This design was run with a modified .lib file in place of the original IHP SG13G2 PDK's. Gate delays, capacitances and power were changed (see the excerpt below), so these are not the results of the original IHP SG13G2. The PDK's .lef, .gds and wire RC files are unchanged.

File: src/rtl/psum_out_router_buf.sv
// -----------------------------------------------------------------------------
// psum_out_router_buf
//
// Partial-sum output router for one PE. A destination ID is captured during
// configuration; PE psums are accepted only while the presented source_id
// matches it. Accepted words go into a small show-ahead FIFO that drains onto
// the shared psum bus with a valid/ready handshake, so bus back-pressure does
// not lose data. The psum-out start token is forwarded with one register of
// latency, matching the 1-cycle push-to-visible latency of the data path.
//
// Optional build macro: PSUM_ROUTER_MCAST_EN
//   Adds id_mask. A mask is captured with the ID, and only the source_id bits
//   whose mask bit is 1 are compared, so one router can capture a group of IDs.
//
// Ports
//   clk, rst_n          clock (rising edge), asynchronous active-low reset
//   config_state, ce    ID load strobe (config_state && ce); also flushes FIFO
//   dest_id             ID to capture
//   id_mask             compare mask to capture (PSUM_ROUTER_MCAST_EN only)
//   source_id           ID of the psum source currently presenting data
//   data_from_pe(_en)   psum word and its valid strobe
//   psum_out_start_in   start token in
//   psum_out_start_out  start token out, registered 1-cycle pulse
//   data_to_bus         FIFO head word, 0 when empty
//   data_to_bus_valid   FIFO not empty
//   bus_ready           bus accepts the head word this cycle
//   fifo_full           FIFO holds FIFO_DEPTH words
//   overflow_err        sticky: a matched psum was dropped on a full FIFO
//   fwd_count           words popped since the last start token (saturating)
// -----------------------------------------------------------------------------
module psum_out_router_buf #(
  parameter int DATA_WIDTH = 16,
  parameter int ID_WIDTH   = 8,
  parameter int FIFO_DEPTH = 4,
  parameter int CNT_WIDTH  = 8
) (
  input  logic                  clk,
  input  logic                  rst_n,
  input  logic                  config_state,
  input  logic                  ce,
  input  logic [ID_WIDTH-1:0]   dest_id,
`ifdef PSUM_ROUTER_MCAST_EN
  input  logic [ID_WIDTH-1:0]   id_mask,
`endif
  input  logic [ID_WIDTH-1:0]   source_id,
  input  logic [DATA_WIDTH-1:0] data_from_pe,
  input  logic                  data_from_pe_en,
  input  logic                  psum_out_start_in,
  output logic                  psum_out_start_out,
  output logic [DATA_WIDTH-1:0] data_to_bus,
  output logic                  data_to_bus_valid,
  input  logic                  bus_ready,
  output logic                  fifo_full,
  output logic                  overflow_err,
  output logic [CNT_WIDTH-1:0]  fwd_count
);

  localparam int ADDR_W = $clog2(FIFO_DEPTH);
  // One extra pointer bit distinguishes full (MSBs differ) from empty (equal).
  localparam int PTR_W  = ADDR_W + 1;

  // State
  logic [ID_WIDTH-1:0]   stored_id_q,   stored_id_d;
  logic [ID_WIDTH-1:0]   stored_mask_q, stored_mask_d;
  logic [PTR_W-1:0]      wr_ptr_q,      wr_ptr_d;
  logic [PTR_W-1:0]      rd_ptr_q,      rd_ptr_d;
  logic                  overflow_q,    overflow_d;
  logic [CNT_WIDTH-1:0]  fwd_cnt_q,     fwd_cnt_d;
  logic                  start_q,       start_d;
  logic [DATA_WIDTH-1:0] mem_q [FIFO_DEPTH];

  // Control
  logic load;
  logic match;
  logic empty;
  logic full;
  logic push;
  logic pop;
  logic drop;
  logic start_fire;

  assign load = config_state & ce;

`ifdef PSUM_ROUTER_MCAST_EN
  assign match = ((stored_id_q ^ source_id) & stored_mask_q) == '0;
`else
  assign match = (stored_id_q == source_id);
`endif

  assign empty = (wr_ptr_q == rd_ptr_q);
  assign full  = (wr_ptr_q[ADDR_W] != rd_ptr_q[ADDR_W]) &&
                 (wr_ptr_q[ADDR_W-1:0] == rd_ptr_q[ADDR_W-1:0]);

  assign pop        = ~empty & bus_ready;
  // A pop frees the head slot in the same cycle, so a full FIFO can still
  // accept a push alongside it.
  assign push       = data_from_pe_en & match & (~full | pop);
  assign drop       = data_from_pe_en & match & full & ~pop;
  assign start_fire = psum_out_start_in & match;

  // Next-state logic
  always_comb begin
    // NOTE: every variable gets a default before any branch; a path that
    // leaves one unassigned would infer a latch.
    stored_id_d   = stored_id_q;
    stored_mask_d = stored_mask_q;
    wr_ptr_d      = wr_ptr_q;
    rd_ptr_d      = rd_ptr_q;
    overflow_d    = overflow_q;
    fwd_cnt_d     = fwd_cnt_q;
    start_d       = start_fire;

    if (load) begin
      // Reconfiguration discards buffered words and any push in this cycle.
      stored_id_d = dest_id;
`ifdef PSUM_ROUTER_MCAST_EN
      stored_mask_d = id_mask;
`endif
      wr_ptr_d   = '0;
      rd_ptr_d   = '0;
      overflow_d = 1'b0;
      fwd_cnt_d  = '0;
    end else begin
      if (push) wr_ptr_d = wr_ptr_q + PTR_W'(1);
      if (pop)  rd_ptr_d = rd_ptr_q + PTR_W'(1);
      if (drop) overflow_d = 1'b1;

      // A start token restarts the count; a pop in the same cycle is the
      // first word of the new burst.
      if (start_fire)
        fwd_cnt_d = pop ? CNT_WIDTH'(1) : '0;
      else if (pop && (fwd_cnt_q != {CNT_WIDTH{1'b1}}))
        fwd_cnt_d = fwd_cnt_q + CNT_WIDTH'(1);
    end
  end

  // Control/status registers
  always_ff @(posedge clk or negedge rst_n) begin
    // NOTE: sequential state is updated with non-blocking assignments so all
    // registers sample their inputs from before the edge.
    if (!rst_n) begin
      stored_id_q   <= '0;
      stored_mask_q <= '1;
      wr_ptr_q      <= '0;
      rd_ptr_q      <= '0;
      overflow_q    <= 1'b0;
      fwd_cnt_q     <= '0;
      start_q       <= 1'b0;
    end else begin
      stored_id_q   <= stored_id_d;
      stored_mask_q <= stored_mask_d;
      wr_ptr_q      <= wr_ptr_d;
      rd_ptr_q      <= rd_ptr_d;
      overflow_q    <= overflow_d;
      fwd_cnt_q     <= fwd_cnt_d;
      start_q       <= start_d;
    end
  end

  // NOTE: the storage array has no reset; the pointers define which entries
  // are valid, and the empty case forces data_to_bus to 0.
  always_ff @(posedge clk) begin
    if (push && !load)
      mem_q[wr_ptr_q[ADDR_W-1:0]] <= data_from_pe;
  end

  // Outputs
  assign data_to_bus        = empty ? '0 : mem_q[rd_ptr_q[ADDR_W-1:0]];
  assign data_to_bus_valid  = ~empty;
  assign fifo_full          = full;
  assign overflow_err       = overflow_q;
  assign fwd_count          = fwd_cnt_q;
  assign psum_out_start_out = start_q;

`ifndef PSUM_ROUTER_MCAST_EN
  // Mask register is tied to all-ones without the multicast feature.
  logic unused_mask;
  assign unused_mask = ^stored_mask_q;
`endif

endmodule
File: config.mk
export PLATFORM = ihp-sg13g2
export DESIGN_NAME = psum_out_router_buf
export DESIGN_NICKNAME = d
export VERILOG_FILES = /design/src/rtl/psum_out_router_buf.sv
export SDC_FILE = /design/constraint.sdc
export NUM_CORES = 1
export LEC_CHECK = 0
export ABC_AREA = 1
export BUFFER_PORTS_ARGS = -buffer_cell sg13g2_buf_2
export CAP_MARGIN = 15
export CELL_PAD_IN_SITES_DETAIL_PLACEMENT = 0
export CELL_PAD_IN_SITES_GLOBAL_PLACEMENT = 1
export CORE_MARGIN = 30
export CORE_UTILIZATION = 50
export DETAILED_ROUTE_END_ITERATION = 12
export LIB_FILES = /design/modified/sg13g2_stdcell_typ_1p20V_25C.lib
export PLACE_DENSITY = 0.95
export SYNTH_ARGS = -nofsm -noshare
export SYNTH_HDL_FRONTEND = slang
export SYNTH_SLANG_ARGS = --single-unit
File: constraint.sdc
create_clock -name clk -period 5.6 [get_ports clk]
set_clock_uncertainty 0.1 [all_clocks]
set_input_delay 0.28 -clock clk [delete_from_list [all_inputs] [get_ports clk]]
set_output_delay 0.28 -clock clk [all_outputs]
set_load 0.01 [all_outputs]
File: ihp-sg13g2_excerpts/config.mk
# From ihp-sg13g2/config.mk (excerpt)
# A value set with ?= is a default, which the design's own settings replace.
export DONT_USE_CELLS += \
sg13g2_lgcp_1 \
sg13g2_sighold \
sg13g2_slgcp_1 \
sg13g2_dfrbp_2
export CORE_MARGIN ?= 17.5
export PLACE_DENSITY ?= 0.65
export MIN_ROUTING_LAYER    ?= Metal2
export MAX_ROUTING_LAYER    ?= Metal5
File: ihp-sg13g2_excerpts/tech.lef
# From ihp-sg13g2/lef/sg13g2_tech.lef (excerpt)
LAYER Metal1
  TYPE ROUTING ;
  DIRECTION HORIZONTAL ;
  PITCH 0.42 ;
  WIDTH 0.16 ;
END Metal1
LAYER Metal2
  TYPE ROUTING ;
  DIRECTION VERTICAL ;
  PITCH 0.48 ;
  WIDTH 0.20 ;
END Metal2
LAYER Metal3
  TYPE ROUTING ;
  DIRECTION HORIZONTAL ;
  PITCH 0.42 ;
  WIDTH 0.20 ;
END Metal3
LAYER Metal4
  TYPE ROUTING ;
  DIRECTION VERTICAL ;
  PITCH 0.48 ;
  WIDTH 0.20 ;
END Metal4
LAYER Metal5
  TYPE ROUTING ;
  DIRECTION HORIZONTAL ;
  PITCH 0.42 ;
  WIDTH 0.20 ;
END Metal5
# From ihp-sg13g2/lef/sg13g2_stdcell.lef (excerpt)
SITE CoreSite
  CLASS CORE ;
  SIZE 0.48 BY 3.78 ;
END CoreSite
File: ihp-sg13g2_excerpts/setRC.tcl
# From ihp-sg13g2/setRC.tcl (excerpt)
# kohm/um and pF/um, for estimates until the routed wires are extracted.
set_layer_rc -layer Metal2 -resistance 2.53519E-03 -capacitance 1.69121E-04
set_layer_rc -layer Metal3 -resistance 1.54329E-03 -capacitance 1.82832E-04
set_layer_rc -layer Metal4 -resistance 6.31424E-04 -capacitance 1.66454E-04
set_layer_rc -layer Metal5 -resistance 6.84051E-04 -capacitance 8.57431E-05
set_wire_rc -signal -resistance 2.07259E-03 -capacitance 1.73072E-04
set_wire_rc -clock -resistance 2.48603E-03 -capacitance 1.44812E-04
File: ihp-sg13g2_excerpts/modified/cells.lib
/* modified .lib (not the original values) */
/* An excerpt, not the whole library; the values are the modified ones that the flow read. Cells:
   for some kinds of gate, the type with the most total area after synthesis of the first run. It
   also covers part of the worst setup path after synthesis of the first run. Delay tables are given
   for some arcs of that path, cut to the rows and columns near its slews and loads. Where several
   tables fit an arc's edges, the slowest sets its delay; tables that set no delay on this path are
   left out. The other tables are samples, cut to their first index points. Other cells, attributes
   and tables are omitted. */
/* /design/modified/sg13g2_stdcell_typ_1p20V_25C.lib (modified) */
library (sg13g2_stdcell_typ_1p20V_25C) {
  delay_model : table_lookup;
  capacitive_load_unit (1,pf);
  leakage_power_unit : "1pW";
  time_unit : "1ns";
  voltage_unit : "1V";
  nom_voltage : 1.2;
  power_lut_template (POWER_7x7ds1) {
    variable_1 : input_transition_time;
    variable_2 : total_output_net_capacitance;
  }
  lu_table_template (TIMING_DELAY_7x7ds1) {
    variable_1 : input_net_transition;
    variable_2 : total_output_net_capacitance;
  }
  power_lut_template (passive_POWER_7x1ds1) {
    variable_1 : input_transition_time;
  }
  cell (sg13g2_a221oi_1) {
    area : 14.5152;
    cell_leakage_power : 306.241;
    pin (Y) {
      direction : "output";
      function : "!((A1*A2)+(B1*B2)+C1)";
      timing () {
        related_pin : "A1";
        timing_sense : negative_unate;
        timing_type : combinational;
        cell_rise (TIMING_DELAY_7x7ds1) {
          index_1 ("0.0186, 0.0966");
          index_2 ("0.001, 0.0234, 0.039");
          values ( \
            "0.122808, 0.353453, 0.511659", \
            "0.155408, 0.38847, 0.54707" \
          );
        }
      }
    }
    pin (A1) {
      direction : "input";
      capacitance : 0.00290722;
    }
    pin (A2) {
      direction : "input";
      capacitance : 0.00294242;
    }
    pin (B1) {
      direction : "input";
      capacitance : 0.00286604;
    }
    pin (B2) {
      direction : "input";
      capacitance : 0.00296018;
    }
    pin (C1) {
      direction : "input";
      capacitance : 0.00279878;
    }
  }
  cell (sg13g2_buf_1) {
    area : 7.2576;
    cell_leakage_power : 227.253;
    pin (X) {
      direction : "output";
      function : "A";
    }
    pin (A) {
      direction : "input";
      capacitance : 0.00221812;
    }
  }
  cell (sg13g2_buf_2) {
    area : 9.072;
    pin (X) {
      direction : "output";
      function : "A";
      timing () {
        related_pin : "A";
        timing_sense : positive_unate;
        timing_type : combinational;
        cell_rise (TIMING_DELAY_7x7ds1) {
          index_1 ("0.0186, 0.0966");
          index_2 ("0.001, 0.0468, 0.078");
          values ( \
            "0.0684033, 0.153966, 0.20736", \
            "0.11408, 0.200962, 0.254297" \
          );
        }
      }
    }
    pin (A) {
      direction : "input";
      capacitance : 0.00256687;
    }
  }
  cell (sg13g2_buf_4) {
    area : 14.5152;
    pin (X) {
      direction : "output";
      function : "A";
      timing () {
        related_pin : "A";
        timing_sense : positive_unate;
        timing_type : combinational;
        cell_rise (TIMING_DELAY_7x7ds1) {
          index_1 ("0.0186, 0.0966");
          index_2 ("0.001, 0.0936, 0.156");
          values ( \
            "0.0864525, 0.178696, 0.232403", \
            "0.137326, 0.231012, 0.284439" \
          );
        }
      }
    }
    pin (A) {
      direction : "input";
      capacitance : 0.00362811;
    }
  }
  cell (sg13g2_dfrbpq_1) {
    area : 48.9888;
    cell_leakage_power : 1424.34;
    pin (Q) {
      direction : "output";
      function : "IQ";
      timing () {
        related_pin : "CLK";
        timing_sense : non_unate;
        timing_type : rising_edge;
        cell_fall (TIMING_DELAY_7x7ds1) {
          index_1 ("0.0186, 0.0966, 0.174");
          index_2 ("0.001, 0.0234");
          values ( \
            "0.242227, 0.328315", \
            "0.301274, 0.387559", \
            "0.340968, 0.427208" \
          );
        }
      }
    }
    pin (CLK) {
      direction : "input";
      capacitance : 0.00307434;
      internal_power () {
        rise_power (passive_POWER_7x1ds1) {
          index_1 ("0.0186, 0.0966");
          values ( \
            "0.0086165, 0.00831519" \
          );
        }
      }
    }
    pin (D) {
      direction : "input";
      capacitance : 0.00157578;
    }
    pin (RESET_B) {
      direction : "input";
      capacitance : 0.00564619;
    }
    ff (IQ,IQN) {
      clear : "RESET_B'";
      clocked_on : "CLK";
      next_state : "D";
    }
  }
  cell (sg13g2_inv_1) {
    area : 5.4432;
    cell_leakage_power : 96.3949;
    pin (Y) {
      direction : "output";
      function : "!(A)";
      timing () {
        related_pin : "A";
        timing_sense : negative_unate;
        timing_type : combinational;
        cell_rise (TIMING_DELAY_7x7ds1) {
          index_1 ("0.0186, 0.0966, 0.174");
          index_2 ("0.001, 0.0234, 0.039");
          values ( \
            "0.0273511, 0.112913, 0.170422", \
            "0.0529784, 0.169414, 0.229215", \
            "0.0657809, 0.21417, 0.280945" \
          );
        }
      }
    }
    pin (A) {
      direction : "input";
      capacitance : 0.00301082;
    }
  }
  cell (sg13g2_mux2_1) {
    area : 18.144;
    cell_leakage_power : 322.704;
    pin (X) {
      direction : "output";
      function : "(!S*A0)+(S*A1)";
      timing () {
        related_pin : "A0";
        timing_sense : positive_unate;
        timing_type : combinational;
        cell_rise (TIMING_DELAY_7x7ds1) {
          index_1 ("0.0186, 0.0966");
          index_2 ("0.001, 0.0234");
          values ( \
            "0.125198, 0.23711", \
            "0.181476, 0.293915" \
          );
        }
      }
    }
    pin (A0) {
      direction : "input";
      capacitance : 0.00394838;
    }
    pin (A1) {
      direction : "input";
      capacitance : 0.00409615;
    }
    pin (S) {
      direction : "input";
      capacitance : 0.00717144;
    }
  }
  cell (sg13g2_nand2_2) {
    area : 10.8864;
    cell_leakage_power : 253.74;
    pin (Y) {
      direction : "output";
      function : "!(A*B)";
      timing () {
        related_pin : "B";
        timing_sense : negative_unate;
        timing_type : combinational;
        cell_rise (TIMING_DELAY_7x7ds1) {
          index_1 ("0.0966, 0.174, 0.3294");
          index_2 ("0.001, 0.0468");
          values ( \
            "0.0712081, 0.194916", \
            "0.0893511, 0.245347", \
            "0.113384, 0.324573" \
          );
        }
      }
    }
    pin (A) {
      direction : "input";
      capacitance : 0.00581528;
    }
    pin (B) {
      direction : "input";
      capacitance : 0.00594166;
    }
  }
  cell (sg13g2_nor2_1) {
    area : 7.2576;
    cell_leakage_power : 191.553;
    pin (Y) {
      direction : "output";
      function : "!(A+B)";
      internal_power () {
        related_pin : "B";
        rise_power (POWER_7x7ds1) {
          index_1 ("0.0186, 0.0966, 0.174");
          index_2 ("0.001, 0.0234");
          values ( \
            "0.00180351, 0.00214083", \
            "0.00173615, 0.00193633", \
            "0.00186057, 0.00191847" \
          );
        }
      }
    }
    pin (A) {
      direction : "input";
      capacitance : 0.00383126;
    }
    pin (B) {
      direction : "input";
      capacitance : 0.00367802;
    }
  }
  cell (sg13g2_nor3_2) {
    area : 16.3296;
    pin (Y) {
      direction : "output";
      function : "!(A+B+C)";
      timing () {
        related_pin : "C";
        timing_sense : negative_unate;
        timing_type : combinational;
        cell_rise (TIMING_DELAY_7x7ds1) {
          index_1 ("0.0186, 0.0966, 0.174");
          index_2 ("0.001, 0.0468");
          values ( \
            "0.0458349, 0.250991", \
            "0.0688321, 0.280011", \
            "0.0829532, 0.310314" \
          );
        }
      }
    }
    pin (A) {
      direction : "input";
      capacitance : 0.00725721;
    }
    pin (B) {
      direction : "input";
      capacitance : 0.00724727;
    }
    pin (C) {
      direction : "input";
      capacitance : 0.00702053;
    }
  }
  cell (sg13g2_o21ai_1) {
    area : 9.072;
    cell_leakage_power : 172.23;
    pin (Y) {
      direction : "output";
      function : "!((A1+A2)*B1)";
      timing () {
        related_pin : "A2";
        timing_sense : negative_unate;
        timing_type : combinational;
        cell_fall (TIMING_DELAY_7x7ds1) {
          index_1 ("0.0966, 0.174, 0.3294");
          index_2 ("0.001, 0.0234");
          values ( \
            "0.0569347, 0.153554", \
            "0.0684969, 0.179863", \
            "0.0821746, 0.22223" \
          );
        }
      }
      internal_power () {
        related_pin : "B1";
        rise_power (POWER_7x7ds1) {
          index_1 ("0.0186, 0.0966");
          index_2 ("0.001, 0.0234");
          values ( \
            "0.00101842, 0.00132726", \
            "0.000926194, 0.00118532" \
          );
        }
      }
    }
    pin (A1) {
      direction : "input";
      capacitance : 0.00428187;
    }
    pin (A2) {
      direction : "input";
      capacitance : 0.00424256;
    }
    pin (B1) {
      direction : "input";
      capacitance : 0.00407623;
    }
  }
  cell (sg13g2_tiehi) {
    area : 7.2576;
    cell_leakage_power : 77.2279;
    pin (L_HI) {
      direction : "output";
      function : "1";
    }
  }
  cell (sg13g2_xnor2_1) {
    area : 14.5152;
    cell_leakage_power : 319.418;
    pin (Y) {
      direction : "output";
      function : "!(A^B)";
    }
    pin (A) {
      direction : "input";
      capacitance : 0.00601532;
    }
    pin (B) {
      direction : "input";
      capacitance : 0.00544449;
    }
  }
  cell (sg13g2_xor2_1) {
    area : 14.5152;
    pin (X) {
      direction : "output";
      function : "(A^B)";
      timing () {
        related_pin : "A";
        timing_sense : positive_unate;
        timing_type : combinational;
        when : "!B";
        cell_fall (TIMING_DELAY_7x7ds1) {
          index_1 ("0.0186, 0.0966");
          index_2 ("0.001, 0.0234, 0.039");
          values ( \
            "0.134992, 0.229753, 0.28429", \
            "0.179536, 0.275859, 0.330667" \
          );
        }
      }
    }
    pin (A) {
      direction : "input";
      capacitance : 0.00614744;
    }
    pin (B) {
      direction : "input";
      capacitance : 0.0054951;
    }
  }
}
Results with the modified .lib:
======== Yosys cells after proc, flatten, opt, wreduce, memory -nomap -nowiden ========
Memories as Yosys holds them, arrays and structs flattened.
Cells that the tools add are included.
storage, ports and cells
  flip-flop bits (word level) ............. 24
  bits in latches ......................... 0
  RAM bits ................................ 64
  memory bits (read-only) ................. 0
  bits of input ports ..................... 39
  output and inout bits ................... 28
  logic and storage cells ................. 47
  memories ................................ 1
operators by class
  add/sub/neg operators ................... 3
  multipliers ............................. 0
  divide/modulo/power cells ............... 0
  order comparisons ....................... 0
  equal/unequal tests ..................... 5
  shifts and indexed selects .............. 0
  multiplexer cells ....................... 13
  bitwise logic cells ..................... 11
  reduce and logical (&&, ||, !) cells .... 8
memory list
  name   words  width  read ports  clocked after memory_dff  write ports  line  source
  mem_q  4      16     1           0                         1            70    logic [DATA_WIDTH-1:0] mem_q [FIFO_DEPTH];
operator list
  kind                                           number
  two-way mux 8 bit                              3
  two-way mux 16 bit                             1
  two-way mux 3 bit                              4
  adder 8 x 1 -> 8 bit (second input constant)   1
  equality test 8 bit                            1
  inequality test 8 bit (second input constant)  1
  bitwise AND 1 bit                              7
  adder 3 x 1 -> 3 bit (second input constant)   2
  nonzero test 2 bit                             3
  two-way mux 1 bit                              5
  equality test 3 bit                            1
  logical AND 1 bit                              3
  NOT 1 bit                                      3
  nonzero test 3 bit                             1
  equality test 2 bit                            1
  zero test 1 bit                                1
  inequality test 1 bit                          1
  bitwise OR 1 bit                               1

======== Depth between registers and ports, before layout ========
Gate-level depths: netlist of the first run.
  depth after elaboration ................. 8
  gate-level depth with buffers ........... 12

======== Worst setup path before layout of the first run ========
Ideal clock, no wire load.
  path kind ............................... reg2reg
  start ................................... register rd_ptr_q[0]
  end ..................................... memory mem_q[2][10]
  arrival time ............................ 1.461 ns
  setup slack ............................. 3.838 ns
  cell stages (with the launch flop) ...... 11
  period minus slack after synthesis ...... 1.762 ns
  cell sequence ........................... dfrbpq_1 > buf_8 > xor2_1 > nor3_2 > nand2_2 > nand2_2 > buf_4 > buf_8 > buf_2 > o21ai_1 > o21ai_1
between the ends
  word-level cells in the longest chain between the ends .. 8
  elaborated cells on any way between the ends .. 11
  classes of those cells .................. eq/ne (2); mux (2); bitwise (5); reduce/logical (2)
RTL lines
  item                                     line  source
  start, declared                          66    logic [PTR_W-1:0] rd_ptr_q, rd_ptr_d;
  start signal, assigned                   153   rd_ptr_q <= rd_ptr_d;
  equality test 2 bit                      92    (wr_ptr_q[ADDR_W-1:0] == rd_ptr_q[ADDR_W-1:0]);
  logical AND 1 bit                        91    assign full = (wr_ptr_q[ADDR_W] != rd_ptr_q[ADDR_W]) &&
  via fifo_full                            53    output logic fifo_full,
  NOT 1 bit                                97    assign push = data_from_pe_en & match & (~full | pop);
  bitwise OR 1 bit                         97
  bitwise AND 1 bit                        97
  logical AND 1 bit                        163   if (push && !load)
  two-way mux 1 bit                        163
  two-way mux 1 bit (not written as such)  164   mem_q[wr_ptr_q[ADDR_W-1:0]] <= data_from_pe;
  end, declared                            70
The timed path passes the listed nets, and every way through them passes these cells.

======== Final worst setup path of the first run ========
  start ................................... register rd_ptr_q[1]
  end ..................................... memory mem_q[3][10]
between the ends
  word-level cells in the longest chain between the ends .. 8
  elaborated cells on any way between the ends .. 11
  classes of those cells .................. eq/ne (2); mux (2); bitwise (5); reduce/logical (2)
RTL lines
  item                                                               line
  equality test 3 bit / equality test 2 bit (equally long branches)  90, 92
  NOT 1 bit / logical AND 1 bit (equally long branches)              94, 91
  bitwise AND 1 bit / NOT 1 bit (equally long branches)              94, 97
  bitwise OR 1 bit *                                                 97
  bitwise AND 1 bit *                                                97
  logical AND 1 bit *                                                163
  two-way mux 1 bit *                                                163
  two-way mux 1 bit (not written as such) *                          164
Every way passes the cells marked *; elsewhere a longest branch is shown, timed or not.

======== Use of the excerpt's cells after synthesis of the first run ========
cells by type
  cell type                      number  area (µm²)
  dfrbpq_1                       88      4311.0
  nor2_1                         77      558.8
  o21ai_1                        57      517.1
  inv_1                          93      506.2
  a221oi_1                       16      232.2
  mux2_1                         8       145.2
  buf_1                          19      137.9
  nand2_2                        9       98.0
  nor3_2                         5       81.6
  buf_2                          7       63.5
  buf_4                          4       58.1
  xnor2_1                        3       43.5
  xor2_1                         1       14.5
  tiehi                          1       7.3
  types not in the excerpt (13)  193     2084.7
  total                          581     8859.7

======== Worst setup path after synthesis of the first run, arc by arc ========
Ideal clock, no wire load.
launch
  path kind ............................... reg2reg
  launch clock arrival .................... 0.0000 ns
arc by arc
  cell type  pins      transitions   slew at the input (ns)  load capacitance (pF)  arc delay (ns)
  dfrbpq_1   CLK to Q  rise to fall  0.0000                  0.0082                 0.2560
  buf_8      A to X    fall to fall  0.0554                  0.0320                 0.1117
  xor2_1     A to X    fall to fall  0.0350                  0.0104                 0.1842
  nor3_2     C to Y    fall to rise  0.1436                  0.0159                 0.1494
  nand2_2    A to Y    rise to fall  0.1476                  0.0140                 0.1392
  nand2_2    B to Y    fall to rise  0.1078                  0.0038                 0.0816
  buf_4      A to X    rise to rise  0.0560                  0.0385                 0.1485
  buf_8      A to X    rise to rise  0.0681                  0.0362                 0.1144
  buf_2      A to X    rise to rise  0.0408                  0.0448                 0.1636
  o21ai_1    A2 to Y   rise to fall  0.1224                  0.0040                 0.0742
  o21ai_1    B1 to Y   fall to rise  0.0616                  0.0016                 0.0378
at the end point
  arrival time ............................ 1.4607 ns
  data required time ...................... 5.2992 ns
  setup slack ............................. 3.8385 ns

Results with the modified .lib:
==> run metrics, run 1 <==
Worst Setup SP=rd_ptr_q[1]; RSZ-0062 raised after global routing=no; Main synth FF type=dfrbpq_1; Seq/Total Area, Yosys=48.66%; routed wire length=17.86 mm; Metal2 Use GR=16.49%; Worst slew margin=76.84%; well tap count=0; area of the multi-input gates=3651 um^2; dpl cells=727; Routed Antenna Nets=0; hold_sp=data_from_pe[13]; synth unique cells=27; peak supply drop=3434 uV; global-route wire length before repair=27.97 mm; Max Clock Freq=0.3576 GHz; clock-pin slew on the worst setup and hold paths=50 ps; vias in the first global route=4298; via count=4132; total global routing overflow=0; Synth Warn #=1; Seq pwr share=49.5%; Setup Crit Path Kind=reg2reg; Worst Setup Start Kind=register; Clk Latency, worst-skew pair=420 ps; chip height=193.1 um; Switch Pwr=438.6 uW; initial antenna violation count=0; fill count=975; sequential cell area=4311 um^2; Static Leak=0.7784 uW; TNS Setup=0 ps; Worst Setup End Kind=register; I/O Buffers=66; largest net degree at the start of global routing=17; share of cells above drive strength 1=21.93%; # setup viols final=0; Post-route DRC=0; Pint=926.1 uW; Cell Area, Placed=9916 um^2; synthesized flop and latch total=88; Via density=5.458; initial drt markers=169; IO Count=67; total power=1365 uW; Final Hold Fails=0; pins over their fanout limit=1; worst hold path type=in2reg; diode count=0; All-Layer GR Usage=6.579%; Synth Cell Area=8860 um^2; busiest grt layer=Metal2; # rows=35; Power Dens Cells=130.9 nW/um^2; Metal3 Usage GRT=10.40%; post-synthesis cell count=581; area delta synth->final=17.76%; outcome=finished with violations; total CTS buffers=17; Metal4 Use GR=0.08421%; switching portion of total power=32.12%; core area=17530 um^2; arrival time at the worst endpoint=2930 ps; Slew @ Worst Pin=580.7 ps; failing checks=max-fanout violations; CTS tree=done; Design Area, Final=10430 um^2; DR pass1 iterations=4; die area=37290 um^2; die width=193.1 um; Mean Syn Cell Area=15.25 um^2; r2r setup slk=2800 ps; Sink Count=88; Slew Viols, Final=0; dpl ws=2810 ps; setup ws final=2803 ps; clk buf depth=2; number of max-cap violations=0; H-tree depth=4; Worst R2R Start=rd_ptr_q[1]; per-cell routed wire length=23.60 um; Clk pwr share=24.0%; Nets=790; Worst EP required=5730 ps; Initial Utilization=50.55%; CTS root buffer=buf_4; Layout Cells excl Fill=757; Logic pwr share=26.5%; final worst path period share=49.94%; routability cong.=0.5163; Tmin final=2797 ps; DP HPWL=14.32 mm; critical path peak fanout=8
-- logic make-up (layout without fill, tap and decap cells) --
| group | count (synthesis) | after routing | share of synthesized area (%) |
|---|---|---|---|
| AND/OR/NAND/NOR | 254 | 254 | 28.00 |
| buffers and inverters | 129 | 242 | 10.06 |
| AO/OA/AOI/OAI | 97 | 97 | 10.92 |
| flip-flops | 88 | 88 | 48.66 |
| multiplexers | 8 | 8 | 1.638 |
| XOR/XNOR | 4 | 4 | 0.6553 |
| other | 1 | 64 | 0.08192 |
-- flip-flops by register name, indices dropped and copies added (netlist names) --
name	count
fwd_count	8
mem_q	64
overflow_err	1
psum_out_start_out	1
rd_ptr_q	3
stored_id_q	8
wr_ptr_q	3
-- path summary, 6_finish.rpt --
check / cells after the start / end
worst max-delay path: 12 / mem_q[3][10]
worst min-delay path: 3 / mem_q[2][13]
worst max register to register: 12 / mem_q[3][10]
worst min register to register: 2 / mem_q[2][10]
max in group asynchronous: 3 / fwd_count[3]
min in group asynchronous: 1 / stored_id_q[1]
-- Yosys cell counts, drive strengths merged (3+ instances only) --
library cell	count	area, um^2
a21oi	24	217.7
a221oi	16	232.2
buf	35	377.4
dfrbpq	88	4311
inv	94	513.5
mux2	8	145.2
nand2	17	156.0
nor2	112	939.9
nor2b	58	645.9
nor3	13	154.2
nor4	49	533.4
o21ai	57	517.1
xnor2	3	43.55
-- routing by layer --
metal   vias to the layer above  wire, um
Metal1                     2252         -
Metal2                     1804      9645
Metal4                        0       505
Metal3                       76      7712
Metal5                        -         0
-- through the flow --
stage / hold slack [ps] / utilization [%]
floorplan: 290.2 / -
global placement: 302.5 / 56.57
CTS: 2.357 / 59.15
finish: 24.91 / 59.52
global route: 5.480 / 59.52
detailed placement: 309.4 / 56.57
-- area by class of cell --
type | instances | share of cell area, %
clock buffers | 17 | 3.757
inverters | 94 | 4.922
flip-flops and latches | 88 | 41.32
tie cells | 64 | 4.452
repair buffers | 123 | 10.14
multi-input cells | 363 | 34.99
clock inverters | 8 | 0.4174
-- worst max-delay path, stage by stage (launching register included) --
cell	delay [ps]
dfrbpq_1	340
inv_1	260
nor2_1	110
nor2_1	80
nor3_2	130
nand2_2	150
nand2_2	190
buf_1	270
buf_1	270
buf_1	270
buf_1	290
nor4_1	110
nor2_2	60
-- layout by cell type, fill, tap and decap left out --
cell type,netlist,layout
nor4_1,49,49
a21oi_1,24,24
nor2_2,35,35
nand2b_1,2,2
buf_4,4,1
nand3b_1,1,1
nor2_1,77,77
nor3_1,8,8
buf_8,5,16
nand3_1,1,1
o21ai_1,57,57
mux2_1,8,8
nand2_1,8,8
a221oi_1,16,16
inv_2,1,1
buf_2,7,66
nand2_2,9,9
xor2_1,1,1
nor2b_2,33,33
tiehi,1,64
nor3_2,5,5
buf_1,19,52
inv_1,93,101
dfrbpq_1,88,88
dlygate4sd3_1,0,5
nand4_1,1,1
nor2b_1,25,25
xnor2_1,3,3
-- power groups by stage --
stage	combinational, uW	clock (uW)	sequential [uW]
global route	410	360	677
CTS	370	337	675
finish	362	328	675
floorplan	212	0	680
detailed placement	368	0	683
global placement	362	0	682
-- repair_timing --
action | CTS | global route
endpoints found under the hold margin | 1 | 4
gates resized for setup | 0 | 0
hold buffers | 1 | 4
setup buffers | 0 | 0
No activity file was read; power rests on OpenSTA's default activity.
==> inputs of run 2 (changes only) <==
--- a/config.mk
+++ b/config.mk
@@ -11,10 +11,10 @@
 export CELL_PAD_IN_SITES_DETAIL_PLACEMENT = 0
 export CELL_PAD_IN_SITES_GLOBAL_PLACEMENT = 1
 export CORE_MARGIN = 30
-export CORE_UTILIZATION = 50
+export CORE_UTILIZATION = 42
 export DETAILED_ROUTE_END_ITERATION = 12
 export LIB_FILES = /design/modified/sg13g2_stdcell_typ_1p20V_25C.lib
-export PLACE_DENSITY = 0.95
+export PLACE_DENSITY = 0.87
 export SYNTH_ARGS = -nofsm -noshare
 export SYNTH_HDL_FRONTEND = slang
 export SYNTH_SLANG_ARGS = --single-unit
==> constraint.sdc (replaced) <==
create_clock -name clk -period 2.2 [get_ports clk]
set_clock_uncertainty 0.1 [all_clocks]
set_input_delay 0.11 -clock clk [delete_from_list [all_inputs] [get_ports clk]]
set_output_delay 0.11 -clock clk [all_outputs]
set_load 0.01 [all_outputs]
Results with the modified .lib:
==> run metrics, run 2 (same netlist as run 1, synthesis figures left out) <==
dpl ws=83.76 ps; # rows=38; setup ws final=147.6 ps; Worst EP required=2280 ps; well tap count=0; final worst path period share=93.29%; clk buf depth=2; Nets=827; outcome=finished with violations; CTS tree=done; routability cong.=0.5503; Power Dens Cells=356.5 nW/um^2; Worst R2R Start=stored_id_q[5]; Final Hold Fails=0; chip height=205.2 um; diode count=0; CTS root buffer=buf_8; pins over their fanout limit=1; Via density=5.499; DP HPWL=14.60 mm; die width=205.2 um; I/O Buffers=66; Sink Count=88; fill count=1156; Slew Viols, Final=0; commonest cells after routing, fill and taps aside=inv_1, dfrbpq_1, buf_2, nor2_1, tiehi; clock-pin slew on the worst setup and hold paths=40 ps; global-route wire length before repair=29.71 mm; Setup Crit Path Kind=reg2reg; Cell Area, Placed=10030 um^2; initial drt markers=170; Reg-to-Reg End=mem_q[3][8]; via count=4366; CP endpoint=mem_q[3][8]; arrival time at the worst endpoint=2130 ps; Worst Setup End Kind=register; r2r setup slk=150 ps; # setup viols final=0; Routed Metal3 length=8.788 mm; Routed Antenna Nets=0; die area=42120 um^2; Static Leak=1.026 uW; core area=20820 um^2; routed wire length=18.80 mm; Initial Utilization=42.55%; number of max-cap violations=0; Worst Setup Start Kind=register; Design Area, Final=11310 um^2; dpl cells=740; H-tree depth=4; Worst Hold Slack=62.76 ps; Post-route DRC=0; initial antenna violation count=0; total CTS buffers=17; total global routing overflow=0; Metal4 WL=395 um; Tmin final=2052 ps; R2R depth=11; Layout Cells excl Fill=794; IO Count=67; All-Layer GR Usage=6.114%; Clk Latency, worst-skew pair=370 ps; peak supply drop=8023 uV; vias in the first global route=4584; Worst slew margin=85.51%; worst hold path type=in2reg; largest net degree at the start of global routing=17; area delta synth->final=27.71%; DR pass1 iterations=5; share of cells above drive strength 1=24.06%; per-cell routed wire length=23.67 um; Worst Setup SP=stored_id_q[5]; critical path peak fanout=5; area of the multi-input gates=3669 um^2; Slew @ Worst Pin=363.4 ps; sequential cell area=4311 um^2; Routed Metal2 length=9.561 mm; failing checks=max-fanout violations; most common cell after layout, fill and taps aside=inv_1; number of flip-flops in the largest register=64; Max Clock Freq=0.4872 GHz
-- run 2: metrics by stage --
stage               setup TNS [ps]  util (%)  total power, uW
CTS                              0     54.16             4063
global route                -5.467     54.34             4235
finish                           0     54.34             4033
detailed placement               0     48.19             2689
floorplan                        0         -             2271
global placement                 0     48.19             2675
-- run 2: routing by layer --
layer / global-route usage [%] / share of wire, % / up-vias
Metal3: 10.19 / 47 / 69
Metal4: 0.03139 / 2.1 / 2
Metal2: 14.67 / 51 / 1979
Metal5: 0 / 0.27 / -
Metal1: - / - / 2316
-- run 2: critical path: stages, from the launching register on --
cell and delay [ps]:
dfrbpq_1 320, nor2b_2 140, nor2_1 50, nor2_2 60
nand2_2 120, nor3_2 190, nand2_2 190, buf_1 180
nor3_2 130, buf_1 250, nor2b_2 70, nor2_2 60
-- run 2: final cells by class --
cell class                 instances  share of cell area, %
inverter                          94                  4.554
sequential                        88                  38.10
clock inverter                     8                 0.3849
clock buffer                      17                  6.623
multi-input combinational        363                  32.42
timing repair buffer             160                  13.81
tie                               64                  4.105
-- run 2: where the power goes --
| part | internal, uW | total (uW) | switching [uW] |
|---|---|---|---|
| clock network | 806 | 1330 | 522 |
| registers | 1670 | 1720 | 45.8 |
| logic | 311 | 986 | 675 |
| total | 2790 | 4030 | 1240 |
-- run 2: what timing repair did --
action	4_1_cts	5_1_grt
hold buffers	27	0
setup buffers	0	2
setup endpoints to repair	8	49
gates cloned	0	0
pin swaps	0	1
resized for setup	4	8
endpoints found under the hold margin	78	0
-- run 2: worst min path at each step --
stage	from	end	slack (ps)	cells past startpoint
after global placement	data_from_pe[11]	mem_q[2][11]	270	3
after CTS	bus_ready	rd_ptr_q[1]	50	5
after floorplan	data_from_pe[0]	mem_q[2][0]	150	2
after detailed placement	data_from_pe[11]	mem_q[2][11]	280	3
after global routing	bus_ready	rd_ptr_q[0]	70	4
final	bus_ready	rd_ptr_q[0]	60	4
==> inputs of run 3 (changes only) <==
--- a/config.mk
+++ b/config.mk
@@ -15,6 +15,7 @@
 export DETAILED_ROUTE_END_ITERATION = 12
 export LIB_FILES = /design/modified/sg13g2_stdcell_typ_1p20V_25C.lib
 export PLACE_DENSITY = 0.87
+export REMOVE_ABC_BUFFERS = 1
 export SYNTH_ARGS = -nofsm -noshare
 export SYNTH_HDL_FRONTEND = slang
 export SYNTH_SLANG_ARGS = --single-unit
Results with the modified .lib:
==> run metrics, run 3 (same netlist as run 1, synthesis figures left out) <==
Static Leak=1.017 uW; CP cell instances=nor2b_2 > nor2_1 > nor2_1 > nand2_2 > nor3_2 > nand2_2 > buf_8 > buf_1 > buf_2 > buf_1 > nor4_2 > nor2_2; Design Area, Final=11550 um^2; Final Hold Fails=0; R2R depth=12; # setup viols final=0; largest net degree at the start of global routing=17; die width=205.2 um; Clk Latency, worst-skew pair=370 ps; dpl ws=-128.9 ps; dpl cells=744; Routed Metal2 length=9.358 mm; arrival time at the worst endpoint=2150 ps; CTS tree=done; Routed Antenna Nets=0; setup ws final=137.4 ps; number of flip-flops in the largest register=64; Crit path largest cell delay=320 ps; via count=4352; Worst Setup Start Kind=register; Cell Area, Placed=10120 um^2; IO Count=67; Hold Path Depth=4; Slew @ Worst Pin=381.7 ps; Initial Utilization=42.55%; per-cell routed wire length=23.28 um; most common cell after layout, fill and taps aside=inv_1; area delta synth->final=30.41%; CTS root buffer=buf_8; Via density=5.440; fin util=55.49%; Setup Crit Path Kind=reg2reg; I/O Buffers=66; routed wire length=18.62 mm; commonest cells after routing, fill and taps aside=inv_1, dfrbpq_1, buf_2, nor2_1, tiehi; share of cells above drive strength 1=25.87%; clock-pin slew on the worst setup and hold paths=40 ps; total global routing overflow=0; core area=20820 um^2; Crit. path cell count=12; # rows=38; Slew Viols, Final=0; Worst Setup End Kind=register; worst hold path type=in2reg; Post-route DRC=0; Max Clock Freq=0.4848 GHz; number of max-cap violations=0; initial antenna violation count=0; All-Layer GR Usage=6.012%; global-route wire length before repair=29.03 mm; failing checks=max-fanout violations; pins over their fanout limit=1; Sink Count=88; chip height=205.2 um; Worst EP required=2290 ps; Worst slew margin=84.78%; clk buf depth=2; final worst path period share=93.76%; DR pass1 iterations=4; Nets=833; routability cong.=0.5593; DP HPWL=14.62 mm; peak supply drop=7842 uV; vias in the first global route=4517; outcome=finished with violations; diode count=0; total CTS buffers=17; die area=42120 um^2; critical path peak fanout=4; family with the most delay on the worst path=simple AND/OR/NAND/NOR gates; slowest CP cell=dfrbpq_1; Tmin final=2063 ps; initial drt markers=191; Layout Cells excl Fill=800; well tap count=0; Routed Metal3 length=8.739 mm; H-tree depth=4; Crit path buffers/inverters=4; Power Dens Cells=348.6 nW/um^2; Metal4 WL=525 um; total power=4027 uW
==> run 3: cell types whose count changed in the layout (fill, tap and decap cells not counted), sizes merged <==
cell,change
dlygate4sd3,-1
buf,+7
==> run 3: layout make-up <==
class / count / area, um^2
fillers: 1152 / 9268
flip-flops and latches: 88 / 4318
multi-input cells: 363 / 3756
repair buffers: 166 / 1702
clock buffers: 17 / 749.3
inverters: 94 / 520.7
tie cells: 64 / 464.5
clock inverters: 8 / 43.55
==> run 3: per-stage QoR <==
step | hold slack, ps | TNS (ps)
after floorplan | 153.2 | -95420
after global placement | 269.2 | 0
after detailed placement | 279.6 | -2039
after CTS | 4.418 | 0
after global routing | 37.66 | -9.407
final | 66.92 | 0
==> run 3: repair_timing <==
action	in CTS	in global routing
setup endpoints to repair	70	78
gates resized for setup	6	30
setup buffers	1	4
hold buffers	26	0
pin swaps	1	5
hold endpoints to repair	78	0
==> run 3: tightest hold or removal path, cell delays in order <==
cell and delay, ps:
buf_2 80, nand2_2 100, nor2_1 80, nor2_1 60
==> run 3: report_power, final <==
| part | switching (uW) | internal (uW) | total, uW |
|---|---|---|---|
| logic | 660 | 315 | 976 |
| registers | 53.2 | 1680 | 1730 |
| clock network | 516 | 807 | 1320 |
| total | 1230 | 2800 | 4030 |
==> run 3: worst paths after layout <==
check | start | endpoint | slack, ps
min in group asynchronous | rst_n | stored_id_q[4] | 470
worst max-delay path | stored_id_q[3] | mem_q[1][0] | 140
max in group asynchronous | rst_n | wr_ptr_q[0] | 1100
worst min-delay path | bus_ready | rd_ptr_q[0] | 70
worst max register to register | stored_id_q[3] | mem_q[1][0] | 140
worst min register to register | mem_q[2][11] | mem_q[2][11] | 320
==> run 3: routing by layer <==
layer / vias up / share of wire, % / GRT usage [%]
Metal5: - / 0 / 0
Metal4: 0 / 2.8 / 0
Metal3: 84 / 47 / 10.22
Metal2: 1932 / 50 / 14.20
Metal1: 2336 / - / -
